`src/rtl/paint_scheduler.sv`:
```
// paint_scheduler: shares the single-port frame buffer between VGA scan-out, a clear sweep and queued SPI paint commands.
// mem_* is registered one cycle after arbitration; cmd_ready = !fifo_full. Sweep engine built only with PAINT_SCHEDULER_CLEAR_EN.
module paint_scheduler #(
  parameter int XW          = 10,
  parameter int YW          = 10,
  parameter int CW          = 3,
  parameter int DEPTH       = 4,
  parameter int XMAX        = 640,
  parameter int YMAX        = 480,
  parameter int CLEAR_COLOR = 0
) (
  input  logic          clk,
  input  logic          reset,
  input  logic          cmd_valid,
  output logic          cmd_ready,
  input  logic [XW-1:0] cmd_x,
  input  logic [YW-1:0] cmd_y,
  input  logic [CW-1:0] cmd_color,
  input  logic          cmd_brush,
  input  logic          cmd_clear,
  input  logic          active,
  input  logic [XW-1:0] vga_x,
  input  logic [YW-1:0] vga_y,
  output logic [XW-1:0] mem_x,
  output logic [YW-1:0] mem_y,
  output logic          mem_we,
  output logic [CW-1:0] mem_wdata,
  output logic [XW-1:0] cur_x,
  output logic [YW-1:0] cur_y,
  output logic [CW-1:0] cur_color,
  output logic          clr_busy,
  output logic          clr_done
);
  localparam int          AW    = (DEPTH > 1) ? $clog2(DEPTH) : 1;
  localparam logic [XW:0] XLIM  = (XW+1)'(XMAX);
  localparam logic [YW:0] YLIM  = (YW+1)'(YMAX);
  localparam logic [CW-1:0] CLR_C = CW'(CLEAR_COLOR);

  typedef struct packed {
    logic          brush;
    logic [CW-1:0] color;
    logic [YW-1:0] y;
    logic [XW-1:0] x;
  } cmd_t;

  cmd_t          fifo_q [DEPTH];
  logic [AW-1:0] wr_ptr_q, rd_ptr_q;
  logic [AW:0]   count_q;
  logic          push, pop, full, empty, in_range, drain_ok;
  cmd_t          head;

  logic          sweep_on;
  logic [XW-1:0] sweep_x;
  logic [YW-1:0] sweep_y;
  logic [CW-1:0] sweep_c;

  logic [XW-1:0] mem_x_q, mem_x_d, cur_x_q, cur_x_d;
  logic [YW-1:0] mem_y_q, mem_y_d, cur_y_q, cur_y_d;
  logic [CW-1:0] mem_wdata_q, mem_wdata_d, cur_color_q, cur_color_d;
  logic          mem_we_q, mem_we_d;

  assign full      = (count_q == (AW+1)'(DEPTH));
  assign empty     = (count_q == '0);
  assign cmd_ready = !full;
  assign push      = cmd_valid && !full;
  assign head      = fifo_q[rd_ptr_q];
  assign pop       = !active && drain_ok && !empty;
  assign in_range  = ({1'b0, head.x} < XLIM) && ({1'b0, head.y} < YLIM);

`ifdef PAINT_SCHEDULER_CLEAR_EN
  localparam logic [1:0] S_IDLE  = 2'd0;
  localparam logic [1:0] S_SWEEP = 2'd1;
  localparam logic [1:0] S_DONE  = 2'd2;
  localparam logic [XW-1:0] XLAST = XW'(XMAX - 1);
  localparam logic [YW-1:0] YLAST = YW'(YMAX - 1);

  logic [1:0]    state_q, state_d;
  logic [XW-1:0] sx_q, sx_d;
  logic [YW-1:0] sy_q, sy_d;
  logic          done_q;

  always_comb begin
    state_d = state_q;
    sx_d    = sx_q;
    sy_d    = sy_q;
    case (state_q)
      S_IDLE: if (cmd_clear) begin
        state_d = S_SWEEP;
        sx_d    = '0;
        sy_d    = '0;
      end
      S_SWEEP: if (!active) begin
        if (sx_q == XLAST) begin
          sx_d = '0;
          if (sy_q == YLAST) state_d = S_DONE;
          else               sy_d    = sy_q + 1'b1;
        end else begin
          sx_d = sx_q + 1'b1;
        end
      end
      default: state_d = S_IDLE;
    endcase
  end

  always_ff @(posedge clk or negedge reset) begin
    if (!reset) begin
      state_q <= S_IDLE;
      sx_q    <= '0;
      sy_q    <= '0;
      done_q  <= 1'b0;
    end else begin
      state_q <= state_d;
      sx_q    <= sx_d;
      sy_q    <= sy_d;
      done_q  <= (state_q == S_DONE);
    end
  end

  // Queue stays parked until the done pulse has been seen, so queued paint lands after the clear.
  assign drain_ok = (state_q == S_IDLE) && !done_q;
  assign sweep_on = (state_q == S_SWEEP);
  assign sweep_x  = sx_q;
  assign sweep_y  = sy_q;
  assign clr_busy = sweep_on;
  assign clr_done = done_q;
`else
  logic unused_clr;
  assign unused_clr = cmd_clear;
  assign drain_ok   = 1'b1;
  assign sweep_on   = 1'b0;
  assign sweep_x    = '0;
  assign sweep_y    = '0;
  assign clr_busy   = 1'b0;
  assign clr_done   = 1'b0;
`endif
  assign sweep_c = CLR_C;

  always_comb begin
    mem_x_d     = mem_x_q;
    mem_y_d     = mem_y_q;
    mem_wdata_d = mem_wdata_q;
    mem_we_d    = 1'b0;
    cur_x_d     = cur_x_q;
    cur_y_d     = cur_y_q;
    cur_color_d = cur_color_q;
    if (active) begin
      mem_x_d = vga_x;
      mem_y_d = vga_y;
    end else if (sweep_on) begin
      mem_x_d     = sweep_x;
      mem_y_d     = sweep_y;
      mem_wdata_d = sweep_c;
      mem_we_d    = 1'b1;
    end else if (pop) begin
      if (head.brush) begin
        cur_x_d     = head.x;
        cur_y_d     = head.y;
        cur_color_d = head.color;
      end else if (in_range) begin
        mem_x_d     = head.x;
        mem_y_d     = head.y;
        mem_wdata_d = head.color;
        mem_we_d    = 1'b1;
      end
    end
  end

  always_ff @(posedge clk) begin
    if (push) fifo_q[wr_ptr_q] <= '{brush: cmd_brush, color: cmd_color, y: cmd_y, x: cmd_x};
  end

  always_ff @(posedge clk or negedge reset) begin
    if (!reset) begin
      wr_ptr_q    <= '0;
      rd_ptr_q    <= '0;
      count_q     <= '0;
      mem_x_q     <= '0;
      mem_y_q     <= '0;
      mem_wdata_q <= '0;
      mem_we_q    <= 1'b0;
      cur_x_q     <= '0;
      cur_y_q     <= '0;
      cur_color_q <= '0;
    end else begin
      if (push) wr_ptr_q <= wr_ptr_q + 1'b1;
      if (pop)  rd_ptr_q <= rd_ptr_q + 1'b1;
      case ({push, pop})
        2'b10:   count_q <= count_q + 1'b1;
        2'b01:   count_q <= count_q - 1'b1;
        default: count_q <= count_q;
      endcase
      mem_x_q     <= mem_x_d;
      mem_y_q     <= mem_y_d;
      mem_wdata_q <= mem_wdata_d;
      mem_we_q    <= mem_we_d;
      cur_x_q     <= cur_x_d;
      cur_y_q     <= cur_y_d;
      cur_color_q <= cur_color_d;
    end
  end

  assign mem_x     = mem_x_q;
  assign mem_y     = mem_y_q;
  assign mem_wdata = mem_wdata_q;
  assign mem_we    = mem_we_q;
  assign cur_x     = cur_x_q;
  assign cur_y     = cur_y_q;
  assign cur_color = cur_color_q;
endmodule

```
`config.mk`:
```
export PLATFORM = ihp-sg13g2
export DESIGN_NAME = paint_scheduler
export DESIGN_NICKNAME = d
export VERILOG_FILES = /design/src/rtl/paint_scheduler.sv
export SDC_FILE = /design/constraint.sdc
export NUM_CORES = 1
export LEC_CHECK = 0
export BUFFER_PORTS_ARGS = -buffer_cell sg13g2_buf_4
export CAP_MARGIN = 10
export CORE_UTILIZATION = 57
export CTS_CLUSTER_DIAMETER = 80
export DETAILED_ROUTE_END_ITERATION = 6
export MAX_ROUTING_LAYER = Metal4
export PLACE_DENSITY_LB_ADDON = 0.3
export RECOVER_POWER = 100
export SYNTH_ARGS = -nofsm -noshare
export SYNTH_HDL_FRONTEND = slang
export SYNTH_SLANG_ARGS = --single-unit
```
`constraint.sdc`:
```
create_clock -name clk -period 1.7 [get_ports clk]
set_input_delay 0.51 -clock clk [delete_from_list [all_inputs] [get_ports clk]]
set_output_delay 0.51 -clock clk [all_outputs]
set_load 0.01 [all_outputs]
```
`ihp-sg13g2_excerpts/config.mk`:
```
# Excerpt of ihp-sg13g2/config.mk
# The design's config.mk overrides what is set with ?=.
export DONT_USE_CELLS += \
sg13g2_lgcp_1 \
sg13g2_sighold \
sg13g2_slgcp_1 \
sg13g2_dfrbp_2
export CORE_MARGIN ?= 17.5
export PLACE_DENSITY ?= 0.65
export MIN_ROUTING_LAYER    ?= Metal2
export MAX_ROUTING_LAYER    ?= Metal5
```
`ihp-sg13g2_excerpts/tech.lef`:
```
# Excerpt of ihp-sg13g2/lef/sg13g2_tech.lef
LAYER Metal2
  TYPE ROUTING ;
  DIRECTION VERTICAL ;
  PITCH 0.48 ;
  WIDTH 0.20 ;
END Metal2
LAYER Metal3
  TYPE ROUTING ;
  DIRECTION HORIZONTAL ;
  PITCH 0.42 ;
  WIDTH 0.20 ;
END Metal3
LAYER Metal4
  TYPE ROUTING ;
  DIRECTION VERTICAL ;
  PITCH 0.48 ;
  WIDTH 0.20 ;
END Metal4
LAYER Metal5
  TYPE ROUTING ;
  DIRECTION HORIZONTAL ;
  PITCH 0.42 ;
  WIDTH 0.20 ;
END Metal5
# Excerpt of ihp-sg13g2/lef/sg13g2_stdcell.lef
SITE CoreSite
  CLASS CORE ;
  SIZE 0.48 BY 3.78 ;
END CoreSite
```
`ihp-sg13g2_excerpts/setRC.tcl`:
```
# Excerpt of ihp-sg13g2/setRC.tcl
# kohm/um and pF/um, for estimates until the routed wires are extracted.
set_layer_rc -layer Metal2 -resistance 2.53519E-03 -capacitance 1.69121E-04
set_layer_rc -layer Metal3 -resistance 1.54329E-03 -capacitance 1.82832E-04
set_layer_rc -layer Metal4 -resistance 6.31424E-04 -capacitance 1.66454E-04
set_layer_rc -layer Metal5 -resistance 6.84051E-04 -capacitance 8.57431E-05
set_wire_rc -signal -resistance 2.07259E-03 -capacitance 1.73072E-04
set_wire_rc -clock -resistance 2.48603E-03 -capacitance 1.44812E-04
```
`ihp-sg13g2_excerpts/cells.lib`:
```
/* An excerpt, not the whole library; the values are those that the flow read. Cells: for some kinds
   of gate, the type with the most total area after synthesis of the first run. Some cells of the
   worst setup path after synthesis of the first run are included. Some of that path's arcs have
   their delay table, with only the index points near the path's slews and loads. Where several
   tables fit an arc's edges, the slowest sets its delay; tables that set no delay on this path are
   left out. The other tables are samples, cut to their first index points. Other cells, attributes
   and tables are omitted. */
/* ihp-sg13g2/lib/sg13g2_stdcell_typ_1p20V_25C.lib */
library (sg13g2_stdcell_typ_1p20V_25C) {
  delay_model : table_lookup;
  capacitive_load_unit (1,pf);
  leakage_power_unit : "1pW";
  time_unit : "1ns";
  voltage_unit : "1V";
  input_threshold_pct_fall : 50;
  input_threshold_pct_rise : 50;
  nom_temperature : 25;
  nom_voltage : 1.2;
  output_threshold_pct_fall : 50;
  output_threshold_pct_rise : 50;
  slew_lower_threshold_pct_fall : 20;
  slew_lower_threshold_pct_rise : 20;
  slew_upper_threshold_pct_fall : 80;
  slew_upper_threshold_pct_rise : 80;
  operating_conditions (sg13g2_stdcell_typ_1p20V_25C) {
    process : 1;
    temperature : 25;
    voltage : 1.2;
  }
  power_lut_template (POWER_7x7ds1) {
    variable_1 : input_transition_time;
    variable_2 : total_output_net_capacitance;
  }
  lu_table_template (TIMING_DELAY_7x7ds1) {
    variable_1 : input_net_transition;
    variable_2 : total_output_net_capacitance;
  }
  power_lut_template (passive_POWER_7x1ds1) {
    variable_1 : input_transition_time;
  }
  cell (sg13g2_a22oi_1) {
    area : 10.8486;
    cell_leakage_power : 138.865;
    pin (Y) {
      direction : "output";
      function : "!((A1*A2)+(B1*B2))";
      max_capacitance : 0.3;
      timing () {
        related_pin : "B1";
        timing_sense : negative_unate;
        timing_type : combinational;
        when : "(A1 * !A2)";
        cell_rise (TIMING_DELAY_7x7ds1) {
          index_1 ("0.0186, 0.0966, 0.174");
          index_2 ("0.001, 0.0234");
          values ( \
            "0.0570122, 0.189285", \
            "0.0875936, 0.225227", \
            "0.108453, 0.259634" \
          );
        }
      }
    }
    pin (A1) {
      direction : "input";
      capacitance : 0.00310361;
      rise_capacitance : 0.00308057;
      fall_capacitance : 0.00312665;
    }
    pin (A2) {
      direction : "input";
      capacitance : 0.00309569;
      rise_capacitance : 0.00314706;
      fall_capacitance : 0.00304433;
    }
    pin (B1) {
      direction : "input";
      capacitance : 0.00303787;
      rise_capacitance : 0.00317505;
      fall_capacitance : 0.0029007;
    }
    pin (B2) {
      direction : "input";
      capacitance : 0.00301539;
      rise_capacitance : 0.00307879;
      fall_capacitance : 0.002952;
    }
  }
  cell (sg13g2_buf_4) {
    area : 14.5152;
    pin (X) {
      direction : "output";
      function : "A";
      max_capacitance : 1.2;
      timing () {
        related_pin : "A";
        timing_sense : positive_unate;
        timing_type : combinational;
        cell_fall (TIMING_DELAY_7x7ds1) {
          index_1 ("0.0966, 0.174");
          index_2 ("0.001, 0.0936, 0.156");
          values ( \
            "0.0998451, 0.165055, 0.200625", \
            "0.124525, 0.191821, 0.227359" \
          );
        }
      }
    }
    pin (A) {
      direction : "input";
      capacitance : 0.00370215;
      rise_capacitance : 0.0038592;
      fall_capacitance : 0.00354511;
    }
  }
  cell (sg13g2_buf_8) {
    area : 23.5872;
    pin (X) {
      direction : "output";
      function : "A";
      max_capacitance : 2.4;
      timing () {
        related_pin : "A";
        timing_sense : positive_unate;
        timing_type : combinational;
        cell_fall (TIMING_DELAY_7x7ds1) {
          index_1 ("0.0186, 0.0966");
          index_2 ("0.001, 0.1872");
          values ( \
            "0.0630408, 0.128584", \
            "0.100198, 0.166951" \
          );
        }
      }
    }
    pin (A) {
      direction : "input";
      capacitance : 0.00856578;
      rise_capacitance : 0.00870885;
      fall_capacitance : 0.00842272;
    }
  }
  cell (sg13g2_dfrbpq_1) {
    area : 48.9888;
    cell_leakage_power : 510.516;
    pin (Q) {
      direction : "output";
      function : "IQ";
      max_capacitance : 0.3;
    }
    pin (CLK) {
      direction : "input";
      capacitance : 0.00276968;
      rise_capacitance : 0.00296935;
      fall_capacitance : 0.00253673;
      internal_power () {
        rise_power (passive_POWER_7x1ds1) {
          index_1 ("0.0186, 0.0966");
          values ( \
            "0.0110468, 0.0106605" \
          );
        }
      }
    }
    pin (D) {
      direction : "input";
      capacitance : 0.00141962;
      rise_capacitance : 0.00140953;
      fall_capacitance : 0.00142972;
    }
    pin (RESET_B) {
      direction : "input";
      capacitance : 0.00508666;
      rise_capacitance : 0.00509659;
      fall_capacitance : 0.00507838;
    }
    ff (IQ,IQN) {
      clear : "RESET_B'";
      clocked_on : "CLK";
      next_state : "D";
    }
  }
  cell (sg13g2_mux2_1) {
    area : 18.144;
    cell_leakage_power : 246.339;
    pin (X) {
      direction : "output";
      function : "(!S*A0)+(S*A1)";
      max_capacitance : 0.3;
      internal_power () {
        related_pin : "S";
        rise_power (POWER_7x7ds1) {
          index_1 ("0.0186, 0.0966, 0.174");
          index_2 ("0.001, 0.0234");
          values ( \
            "0.00907677, 0.00945737", \
            "0.00898543, 0.00934673", \
            "0.00895423, 0.00924473" \
          );
        }
      }
    }
    pin (A0) {
      direction : "input";
      capacitance : 0.00278055;
      rise_capacitance : 0.00282301;
      fall_capacitance : 0.00273808;
    }
    pin (A1) {
      direction : "input";
      capacitance : 0.00288461;
      rise_capacitance : 0.0029269;
      fall_capacitance : 0.00284232;
    }
    pin (S) {
      direction : "input";
      capacitance : 0.00505031;
      rise_capacitance : 0.00509659;
      fall_capacitance : 0.00500403;
    }
  }
  cell (sg13g2_nand2_1) {
    area : 7.2576;
    pin (Y) {
      direction : "output";
      function : "!(A*B)";
      max_capacitance : 0.3;
      timing () {
        related_pin : "B";
        timing_sense : negative_unate;
        timing_type : combinational;
        cell_fall (TIMING_DELAY_7x7ds1) {
          index_1 ("0.0186, 0.0966");
          index_2 ("0.001, 0.0234");
          values ( \
            "0.0350609, 0.128175", \
            "0.0596944, 0.16506" \
          );
        }
      }
    }
    pin (A) {
      direction : "input";
      capacitance : 0.00288593;
      rise_capacitance : 0.00292764;
      fall_capacitance : 0.00284422;
    }
    pin (B) {
      direction : "input";
      capacitance : 0.00297812;
      rise_capacitance : 0.00309603;
      fall_capacitance : 0.0028602;
    }
  }
  cell (sg13g2_nor4_2) {
    area : 21.7728;
    pin (Y) {
      direction : "output";
      function : "!(A+B+C+D)";
      max_capacitance : 0.6;
      timing () {
        related_pin : "A";
        timing_sense : negative_unate;
        timing_type : combinational;
        cell_rise (TIMING_DELAY_7x7ds1) {
          index_1 ("0.0186, 0.0966, 0.174");
          index_2 ("0.001, 0.0468, 0.078");
          values ( \
            "0.111204, 0.386114, 0.570494", \
            "0.13666, 0.41212, 0.597162", \
            "0.153314, 0.431654, 0.616906" \
          );
        }
      }
    }
    pin (A) {
      direction : "input";
      capacitance : 0.00575888;
      rise_capacitance : 0.00569235;
      fall_capacitance : 0.0058254;
    }
    pin (B) {
      direction : "input";
      capacitance : 0.00571716;
      rise_capacitance : 0.00569981;
      fall_capacitance : 0.0057345;
    }
    pin (C) {
      direction : "input";
      capacitance : 0.00567206;
      rise_capacitance : 0.00570015;
      fall_capacitance : 0.00564397;
    }
    pin (D) {
      direction : "input";
      capacitance : 0.00553397;
      rise_capacitance : 0.00571868;
      fall_capacitance : 0.00534926;
    }
  }
}
```
# The excerpt's cells in the synthesized netlist of the first run
[synth_cell_usage]
columns = ["lib_cell", "count", "area_um2"]
rows = [
  ["dfrbpq_1", 150, 7348.3],
  ["mux2_1", 122, 2213.6],
  ["a22oi_1", 18, 195.3],
  ["nand2_1", 23, 166.9],
  ["buf_4", 5, 72.6],
  ["buf_8", 3, 70.8],
  ["nor4_2", 1, 21.8],
  ["types not in the excerpt (25)", 124, 1857.9],
  ["total", 446, 11947.1],
]

# Worst setup path after synthesis of the first run, arc by arc
# No wires, ideal clock.
[synth_launch]
path_kind = "in2reg"
port_arrival_ns = 0.5100
[synth_arcs]
columns = ["lib_cell", "pins", "edge_in_out", "input_slew_ns", "load_pF", "cell_delay_ns"]
rows = [
  ["buf_1", "A->X", "fall->fall", 0.0000, 0.0297, 0.1138],
  ["nor4_2", "A->Y", "fall->rise", 0.0984, 0.0057, 0.1654],
  ["nand3_1", "B->Y", "rise->fall", 0.1135, 0.0091, 0.1363],
  ["buf_4", "A->X", "fall->fall", 0.1067, 0.0342, 0.1265],
  ["buf_8", "A->X", "fall->fall", 0.0430, 0.0287, 0.0845],
  ["a22oi_1", "B1->Y", "fall->rise", 0.0271, 0.0031, 0.0728],
  ["nand2_1", "B->Y", "rise->fall", 0.0675, 0.0014, 0.0524],
]
[synth_capture]
arrival_time_ns = 1.2616
required_time_ns = 1.5799
path_slack_ns = 0.3183

==> reports/results.txt, run 1 <==
crit-path cells: buf_1 -> mux4_1 -> nand4_1 -> buf_2 -> nand3_1 -> buf_2 -> buf_2 -> nand2_1 -> o21ai_1
synth top area cells: dfrbpq_1 62%, mux2_1 19%, mux4_1 7.7%
f_max: 623 MHz
CP dominant cell by count: buf_2
Clock Path Buffers: 3
Post-route DRC: 0
Leakage: 432 nW
post-synthesis sequential area ratio: 61.5%
most common library cells after synthesis: 150 x dfrbpq_1, 122 x mux2_1, 24 x mux4_1
die footprint: 32300 um2
CTS tree: built
crit path kind: flip-flop to flip-flop
Metal4 wire length: 404 um
starting density of the core: 59.1%
CP Buf/Inv Count: 4
reg2reg start: rd_ptr_q[0]$_DFFE_PN0P_
DR iter-0 viols: 231
Post-Layout Inst Area: 15500 um2
Chip Width: 180 um
Worst path slowest cell: mux4_1
max-fanout violation count: 1
gp weighted congestion: 0.663
CP top delay family: buffers and inverters
r2r endpoint: mem_y[9]$_DFFE_PN0P_
routed vias: 4196
combinational power share: 25.5%
All-Layer GR Usage: 12.9%
Fin Setup TNS: 0 ns
initial antenna violation count: 0
worst-skew pair later-pin latency: 0.36 ns
Worst Setup Slack, final: 0.0939 ns
WL Metal2: 12100 um
R2R depth: 9
core box area: 20200 um2
hold path start: mem_y[8]$_DFFE_PN0P_
setup violators final: 0
largest net degree at the start of global routing: 17
post-detail-place hpwl: 16200 um
crit path time final: 1.61 ns
Post-Route Skew: 0.00860 ns
H-tree Lvls: 5
CP peak stage delay: 0.25 ns
outcome: finished with violations
Avg Cell Area, Syn: 26.8 um2
clock power share: 25.3%
Yosys warning total: 1
Post-DP Area: 14100 um2
total grt overflow: 0
R2R setup slack: 0.09 ns
Post-Synthesis Cell Area: 11900 um2
vias in the first global route: 4637
layout cell share with drive strength beyond 1: 15.1%
Die Ht: 180 um
Hold Violations, Final: 0
Root Buffer: buf_8
Critical Path End Type: flip-flop
internal power: 12.4 mW
Nets: 758
count leader, synth: dfrbpq_1
post-synth cell types: 32
area leader, netlist: dfrbpq_1
Hold Path Cell Cnt: 2
synthesized flop and latch total: 150
Metal3 routed WL: 9550 um
HP Class: flip-flop to flip-flop
IO Pins: 99
Worst-path clk slew: 0.03 ns
hold_ws: 0.286 ns
global-route wire length before repair: 33700 um
Rel. slew slack: 87.1%
CP Data Required Time: 1.92 ns
final wirelength: 22000 um
Buffers on Ports: 95
Place WS: 0.00302 ns
Worst Path Arrival: 1.83 ns
Peak VDD IR: 0.0104 V
Layout area overhead: 30.0%
sw frac: 21.8%
Top FF cell, synth: dfrbpq_1
violated checks: max-fanout violations
DRT Pass-1 Iters: 4
Rows: 37
placed cell count: 657
Vias/cell: 5.85
FILL cells: 739
DR top layer: Metal4
Psw: 3.44 mW
critical path peak fanout: 8
Wirelength per Cell: 30.7 um
ANT nets after route: 0
Final Non-Filler Cells: 717
CTS Sinks: 150
Power Density: 1020 nW/um2
Post-CTS Hold Fix Bufs: 0
Hold Path End: mem_y[8]$_DFFE_PN0P_
top cell type's share of synthesized area: 61.5%
Num CTS Buffers: 49
ant diodes: 0
Tcrit/Tclk final: 94.5%
number of max-cap violations: 0
Post-Syn Instances: 446
final slew viol count: 0
sequential power share: 49.1%
Startpoint Class: flip-flop
n_taps: 0
Least-Margin Pin Slew: 0.324 ns
kinds of logic (layout without fill, tap and decap cells):
logic type / Yosys count / after routing / synth area share (%)
AO/OA/AOI/OAI: 41 / 41 / 3.52
XOR/XNOR: 7 / 7 / 0.850
buffers and inverters: 54 / 229 / 4.54
flip-flops: 150 / 150 / 61.5
multiplexers: 146 / 146 / 26.2
other: 2 / 98 / 0.121
AND/OR/NAND/NOR: 46 / 46 / 3.28
power groups by stage:
stage               clock network [mW]  logic [mW]  registers [mW]
global route                      4.19        4.36            7.89
detailed placement                   0        4.18            7.82
floorplan                            0        2.92            7.65
finish                            4.01        4.03            7.76
CTS                               4.02        4.23            7.81
global placement                     0        4.07            7.74
metrics by stage:
stage	util, %	power [mW]
global placement	69.8	11.8
detailed placement	69.8	12.0
global route	76.8	16.4
CTS	77.5	16.1
floorplan	-	10.6
finish	76.8	15.8
state kept, by name, summed over array words and instances, names as in the netlist, 3 cells and up:
name / cells
count_q: 3
cur_color: 3
cur_x: 10
cur_y: 10
fifo_q: 96
mem_wdata: 3
mem_x: 10
mem_y: 10
metal layers:
metal / up-vias / GRT usage, %
Metal1: 2184 / -
Metal2: 1969 / 23.7
Metal3: 43 / 14.5
Metal4: 0 / 0
Metal5: - / -
how the worst max path moves through the flow:
stage,end,cells after the start,startpoint
after detailed placement,mem_y[9]$_DFFE_PN0P_,8,rd_ptr_q[0]$_DFFE_PN0P_
final,mem_y[9]$_DFFE_PN0P_,9,rd_ptr_q[0]$_DFFE_PN0P_
after CTS,mem_y[6]$_DFFE_PN0P_,8,rd_ptr_q[0]$_DFFE_PN0P_
after global placement,mem_y[3]$_DFFE_PN0P_,8,rd_ptr_q[0]$_DFFE_PN0P_
after floorplan,mem_x[7]$_DFFE_PN0P_,7,active
after global routing,mem_y[6]$_DFFE_PN0P_,9,rd_ptr_q[0]$_DFFE_PN0P_
area by class of cell:
type                            count  area (um2)  share of cell area [%]
Sequential cell                   150        7350                    47.3
Multi-Input combinational cell    240        4030                    26.0
Timing Repair Buffer              149        1760                    11.3
Clock buffer                       49        1500                    9.69
Tie cell                           98         711                    4.58
Inverter                           21         116                   0.748
Clock inverter                     10        54.4                   0.351
cells in the final DEF, fill, tap and decap left out:
master,n
a21oi_1,17
a221oi_1,2
a22oi_1,18
and2_1,2
and3_1,1
buf_1,56
buf_16,16
buf_2,6
buf_4,47
buf_8,37
dfrbpq_1,150
dlygate4sd2_1,36
inv_1,30
inv_2,1
mux2_1,122
mux4_1,24
nand2_1,24
nand2b_1,1
nand3_1,5
nand3b_1,1
nand4_1,1
nor2_1,4
nor2b_1,2
nor3_1,3
nor4_2,1
o21ai_1,4
or2_1,1
tiehi,96
tielo,2
xnor2_1,4
xor2_1,3
worst min-delay path, cell delays in order (launching register included):
cell and delay, ns:
dfrbpq_1 0.17, nand2_1 0.03, a22oi_1 0.05
what timing repair did:
item | CTS | global route
setup endpoints to repair | 4 | 12
endpoints found under the hold margin | 0 | 0
pin swaps | 0 | 1
resized for setup | 1 | 0
setup buffers | 0 | 1
No activity file was read; power rests on OpenSTA's default activity.
==> inputs of run 2 (changes only) <==
--- a/config.mk
+++ b/config.mk
@@ -5,10 +5,10 @@
 export SDC_FILE = /design/constraint.sdc
 export NUM_CORES = 1
 export LEC_CHECK = 0
+export ABC_AREA = 1
 export BUFFER_PORTS_ARGS = -buffer_cell sg13g2_buf_4
 export CAP_MARGIN = 10
-export CORE_UTILIZATION = 57
-export CTS_CLUSTER_DIAMETER = 80
+export CORE_UTILIZATION = 58
 export DETAILED_ROUTE_END_ITERATION = 6
 export MAX_ROUTING_LAYER = Metal4
 export PLACE_DENSITY_LB_ADDON = 0.3
==> reports/results.txt, run 2 <==
placed cell count: 957
Root Buffer: buf_8
Yosys warning total: 1
global-route wire length before repair: 39800 um
synth top area cells: dfrbpq_1 57%, nand2_1 11%, o21ai_1 7.1%
Final Non-Filler Cells: 1016
die footprint: 34000 um2
starting density of the core: 58.9%
setup violators final: 0
largest net degree at the start of global routing: 17
violated checks: max-fanout violations
Nets: 1057
Leakage: 490 nW
f_max: 636 MHz
Final Power: 15.7 mW
Worst-path clk slew: 0.03 ns
critical path peak fanout: 4
vias in the first global route: 5948
total grt overflow: 0
DR iter-0 viols: 353
Power Density: 975 nW/um2
Hold Violations, Final: 0
final slew viol count: 0
crit path kind: flip-flop to output port
Critical Path End Type: output port
fin util: 73.5%
Layout area overhead: 24.7%
most frequent cells in the layout: 197 x nand2_1, 150 x dfrbpq_1, 101 x o21ai_1, 97 x buf_1, 96 x tiehi
Peak VDD IR: 0.0109 V
Post-Syn Instances: 734
Rel. slew slack: 87.7%
worst-skew pair later-pin latency: 0.36 ns
CP Data Required Time: 1.19 ns
routed vias: 5787
post-synthesis sequential area ratio: 56.8%
gp weighted congestion: 0.572
ANT nets after route: 0
outcome: finished with violations
Avg Cell Area, Syn: 17.6 um2
Post-CTS Hold Fix Bufs: 0
max-fanout violation count: 1
Worst Setup Slack, final: 0.127 ns
Largest Register: fifo_q
n_taps: 0
H-tree Lvls: 5
Buffers on Ports: 95
Chip Width: 184 um
Clock Path Buffers: 3
DRT Pass-1 Iters: 4
final wirelength: 25300 um
area leader, netlist: dfrbpq_1
count leader, synth: nand2_1
HP Class: flip-flop to flip-flop
IO Pins: 99
Wirelength per Cell: 24.9 um
CTS Sinks: 150
Vias/cell: 5.70
core box area: 21900 um2
synthesized flop and latch total: 150
Place WS: 0.126 ns
post-synth cell types: 25
Least-Margin Pin Slew: 0.309 ns
layout cell share with drive strength beyond 1: 13.8%
Post-Route Skew: 0.00378 ns
most common library cells after synthesis: 198 x nand2_1, 150 x dfrbpq_1, 101 x o21ai_1
Num CTS Buffers: 49
crit path time final: 1.57 ns
max reg flops: 96
CTS tree: built
RSZ-0062 raised after global routing: false
ant diodes: 0
Startpoint Class: flip-flop
postcts setup bufs: 0
Top FF cell, synth: dfrbpq_1
most common cell after layout, fill and taps aside: nand2_1
top cell type's share of synthesized area: 56.8%
Die Ht: 184 um
All-Layer GR Usage: 14.0%
post-detail-place hpwl: 18600 um
Worst Path Arrival: 1.06 ns
initial antenna violation count: 0
Post-route DRC: 0
Tcrit/Tclk final: 92.6%
Post-Synthesis Cell Area: 12900 um2
Fin Setup TNS: 0 ns
Rows: 39
number of max-cap violations: 0
==> run 2: cell types whose count changed after synthesis, sizes merged, moves of 2 or more <==
cell    before  now
a221oi       2    0
nand2       24  224
xor2         3    1
buf         33   56
mux4        24    0
nor3         3    0
nor2         4   21
inv         21   38
o21ai        4  101
nand3        5   42
a21oi       17   49
mux2       122   27
==> run 2: critical path, stage by stage, from the launching register on <==
cell and delay, ns:
dfrbpq_1 0.21, nor2_1 0.19, nand2_1 0.17, buf_4 0.12
==> run 2: logic make-up after synthesis <==
kind of cell,count (synthesis),share of synthesized area (%)
mux,27,3.79
buf+inv,94,9.11
compound gates,167,12.0
xor+xnor,4,0.449
simple gates,290,17.7
other cells,2,0.112
flops,150,56.8
==> run 2: area by class of cell <==
| class | instances | area [um2] |
|---|---|---|
| flip-flops and latches | 150 | 7350 |
| fillers | 924 | 5810 |
| multi-input cells | 488 | 4390 |
| repair buffers | 183 | 1890 |
| clock buffers | 49 | 1500 |
| tie cells | 98 | 711 |
| inverters | 38 | 232 |
| clock inverters | 10 | 54.4 |
==> run 2: metal layers <==
metal	wire length [um]	GRT usage [%]	share of wire, %
Metal5	0	-	0
Metal4	746	0.132	3.0
Metal3	11100	15.9	44
Metal2	13400	25.3	53
==> run 2: worst paths after layout <==
kind | from | to | slack [ns] | cells after the start
max | count_q[0]$_DFFE_PN0P_ | cmd_ready | 0.13 | 3
min | fifo_q[3][15]$_DFFE_PP_ | fifo_q[3][15]$_DFFE_PP_ | 0.29 | 2
max reg2reg | rd_ptr_q[0]$_DFFE_PN0P_ | mem_y[9]$_DFFE_PN0P_ | 0.13 | 9
min reg2reg | fifo_q[3][15]$_DFFE_PP_ | fifo_q[3][15]$_DFFE_PP_ | 0.29 | 2
max in group asynchronous | reset | cur_y[9]$_DFFE_PN0P_ | 0.71 | 3
min in group asynchronous | reset | mem_y[0]$_DFFE_PN0P_ | 0.48 | 1
==> run 2: power by group <==
group | total (mW) | internal (mW) | switching [mW]
registers | 7.67 | 7.06 | 0.608
clock network | 4.03 | 2.80 | 1.22
logic | 4.03 | 1.62 | 2.41
==> run 2: through the flow <==
step	cell area [um2]	hold slack [ns]
after detailed placement	14700	0.281
after global placement	14700	0.277
after floorplan	13600	0.267
final	16100	0.288
after global routing	16100	0.302
after CTS	16300	0.289
==> run 2: repair_timing <==
action,in CTS,in global routing
gates resized for setup,0,5
setup endpoints to repair,0,18
endpoints found under the hold margin,0,0
==> inputs of run 3 (changes only) <==
--- a/config.mk
+++ b/config.mk
@@ -8,11 +8,11 @@
 export ABC_AREA = 1
 export BUFFER_PORTS_ARGS = -buffer_cell sg13g2_buf_4
 export CAP_MARGIN = 10
-export CORE_UTILIZATION = 58
+export CORE_UTILIZATION = 25
 export DETAILED_ROUTE_END_ITERATION = 6
 export MAX_ROUTING_LAYER = Metal4
 export PLACE_DENSITY_LB_ADDON = 0.3
-export RECOVER_POWER = 100
+export RECOVER_POWER = 50
 export SYNTH_ARGS = -nofsm -noshare
 export SYNTH_HDL_FRONTEND = slang
 export SYNTH_SLANG_ARGS = --single-unit
==> reports/results.txt, run 3 (synthesis gave the netlist of run 2 again) <==
CP peak stage delay: 0.25 ns
Least-Margin Pin Slew: 0.275 ns
Power Density: 963 nW/um2
max-fanout violation count: 1
layout cell share with drive strength beyond 1: 14.5%
DRT Pass-1 Iters: 4
reg2reg start: rd_ptr_q[0]$_DFFE_PN0P_
global-route wire length before repair: 39300 um
core box area: 50600 um2
die footprint: 68900 um2
register area: 7350 um2
R2R setup slack: 0.15 ns
crit path time final: 1.55 ns
DR iter-0 viols: 212
violated checks: max-fanout violations
Worst-path clk slew: 0.03 ns
CP Data Required Time: 1.96 ns
Clock Path Buffers: 3
largest net degree at the start of global routing: 17
post-detail-place hpwl: 20100 um
Rel. slew slack: 89.0%
WL Metal2: 13200 um
CTS Sinks: 150
Num CTS Buffers: 49
Post-CTS Hold Fix Bufs: 0
outcome: finished with violations
f_max: 647 MHz
number of max-cap violations: 0
area occupied by multi-input gates: 4380 um2
Layout area overhead: 26.3%
Metal4 wire length: 142 um
crit path kind: flip-flop to flip-flop
crit-path cells: buf_2 -> buf_2 -> buf_1 -> buf_1 -> a21oi_1 -> a22oi_1 -> mux2_1 -> nand2_2 -> nand2_1
Post-Route Skew: 0.0132 ns
total grt overflow: 0
All-Layer GR Usage: 6.91%
FILL cells: 3355
Fin Setup TNS: 0 ns
max reg flops: 96
Largest Register: fifo_q
R2R depth: 9
Worst Path Arrival: 1.80 ns
RSZ-0062 raised after global routing: false
final wirelength: 25800 um
Hold Violations, Final: 0
Post-route DRC: 0
worst-skew pair later-pin latency: 0.37 ns
Startpoint Class: flip-flop
Buffers on Ports: 95
most common cell after layout, fill and taps aside: nand2_1
Final Power: 15.7 mW
IO Pins: 99
Root Buffer: buf_8
H-tree Lvls: 5
CTS tree: built
critical path peak fanout: 8
Critical Path End Type: flip-flop
Hold Path Cell Cnt: 2
fin util: 32.2%
n_taps: 0
Chip Width: 262 um
Rows: 59
HP Class: flip-flop to flip-flop
Vias/cell: 5.33
gp weighted congestion: 0.564
ANT nets after route: 0
routed vias: 5450
Metal3 routed WL: 12400 um
Tcrit/Tclk final: 91.0%
initial antenna violation count: 0
setup violators final: 0
Wirelength per Cell: 25.2 um
Worst path slowest cell: dfrbpq_1
starting density of the core: 25.5%
most frequent cells in the layout: 198 x nand2_1, 150 x dfrbpq_1, 101 x o21ai_1, 96 x tiehi, 88 x buf_1
ant diodes: 0
postcts setup bufs: 0
vias in the first global route: 5987
Hold Path End: mem_wdata[2]$_DFFE_PN0P_
Leakage: 2230 nW
final slew viol count: 0
r2r endpoint: mem_x[2]$_DFFE_PN0P_
Peak VDD IR: 0.0107 V
Nets: 1064
Post-CTS Resized: 0
hold path start: mem_wdata[2]$_DFFE_PN0P_
Die Ht: 262 um
[run 3: cell count changes in the layout (fill, tap and decap cells not counted), sizes merged]
cell	change
dlygate4sd2	+7
[run 3: how the worst max path moves through the flow]
stage,from,end,slack [ns]
after global placement,rd_ptr_q[0]$_DFFE_PN0P_,mem_x[3]$_DFFE_PN0P_,0.1
after CTS,rd_ptr_q[0]$_DFFE_PN0P_,mem_x[3]$_DFFE_PN0P_,0.09
after detailed placement,rd_ptr_q[0]$_DFFE_PN0P_,mem_x[3]$_DFFE_PN0P_,0.08
final,rd_ptr_q[0]$_DFFE_PN0P_,mem_x[2]$_DFFE_PN0P_,0.15
after global routing,count_q[0]$_DFFE_PN0P_,fifo_q[0][1]$_DFFE_PP_,0.03
after floorplan,active,mem_x[7]$_DFFE_PN0P_,0.39
[run 3: metal layers]
layer | share of wire, % | up-vias | GRT usage [%]
Metal1 | - | 3019 | -
Metal2 | 51 | 2402 | 11.4
Metal3 | 48 | 29 | 8.82
Metal4 | 0.55 | 0 | 0
Metal5 | 0 | - | -
[run 3: power by group]
part           switching (mW)  total (mW)  internal [mW]
registers               0.568        7.63           7.06
logic                    2.28        4.04           1.76
clock network            1.24        4.05           2.81
total                    4.09        15.7           11.6
[run 3: layout make-up]
type                            count  share of cell area [%]
Clock buffer                       49                    9.21
Sequential cell                   150                    45.0
Inverter                           38                    1.42
Timing Repair Buffer              190                    12.8
Clock inverter                     10                   0.333
Multi-Input combinational cell    488                    26.8
Tie cell                           98                    4.36
[run 3: critical path: cells and delay by family (launching register included)]
family          cells  cell delay, ns
flops               1            0.25
simple gates        2            0.08
compound gates      2            0.26
buf+inv             4            0.69
mux                 1            0.15
[run 3: metrics by stage]
step / worst slack, ns / hold slack [ns] / std cells / instance area (um2)
finish: 0.153 / 0.281 / 1023 / 16300
global route: 0.0296 / 0.259 / 1023 / 16300
CTS: 0.0871 / 0.271 / 1023 / 16500
detailed placement: 0.0848 / 0.282 / 964 / 14900
global placement: 0.0955 / 0.278 / 964 / 14900
floorplan: 0.392 / 0.267 / 830 / 13600
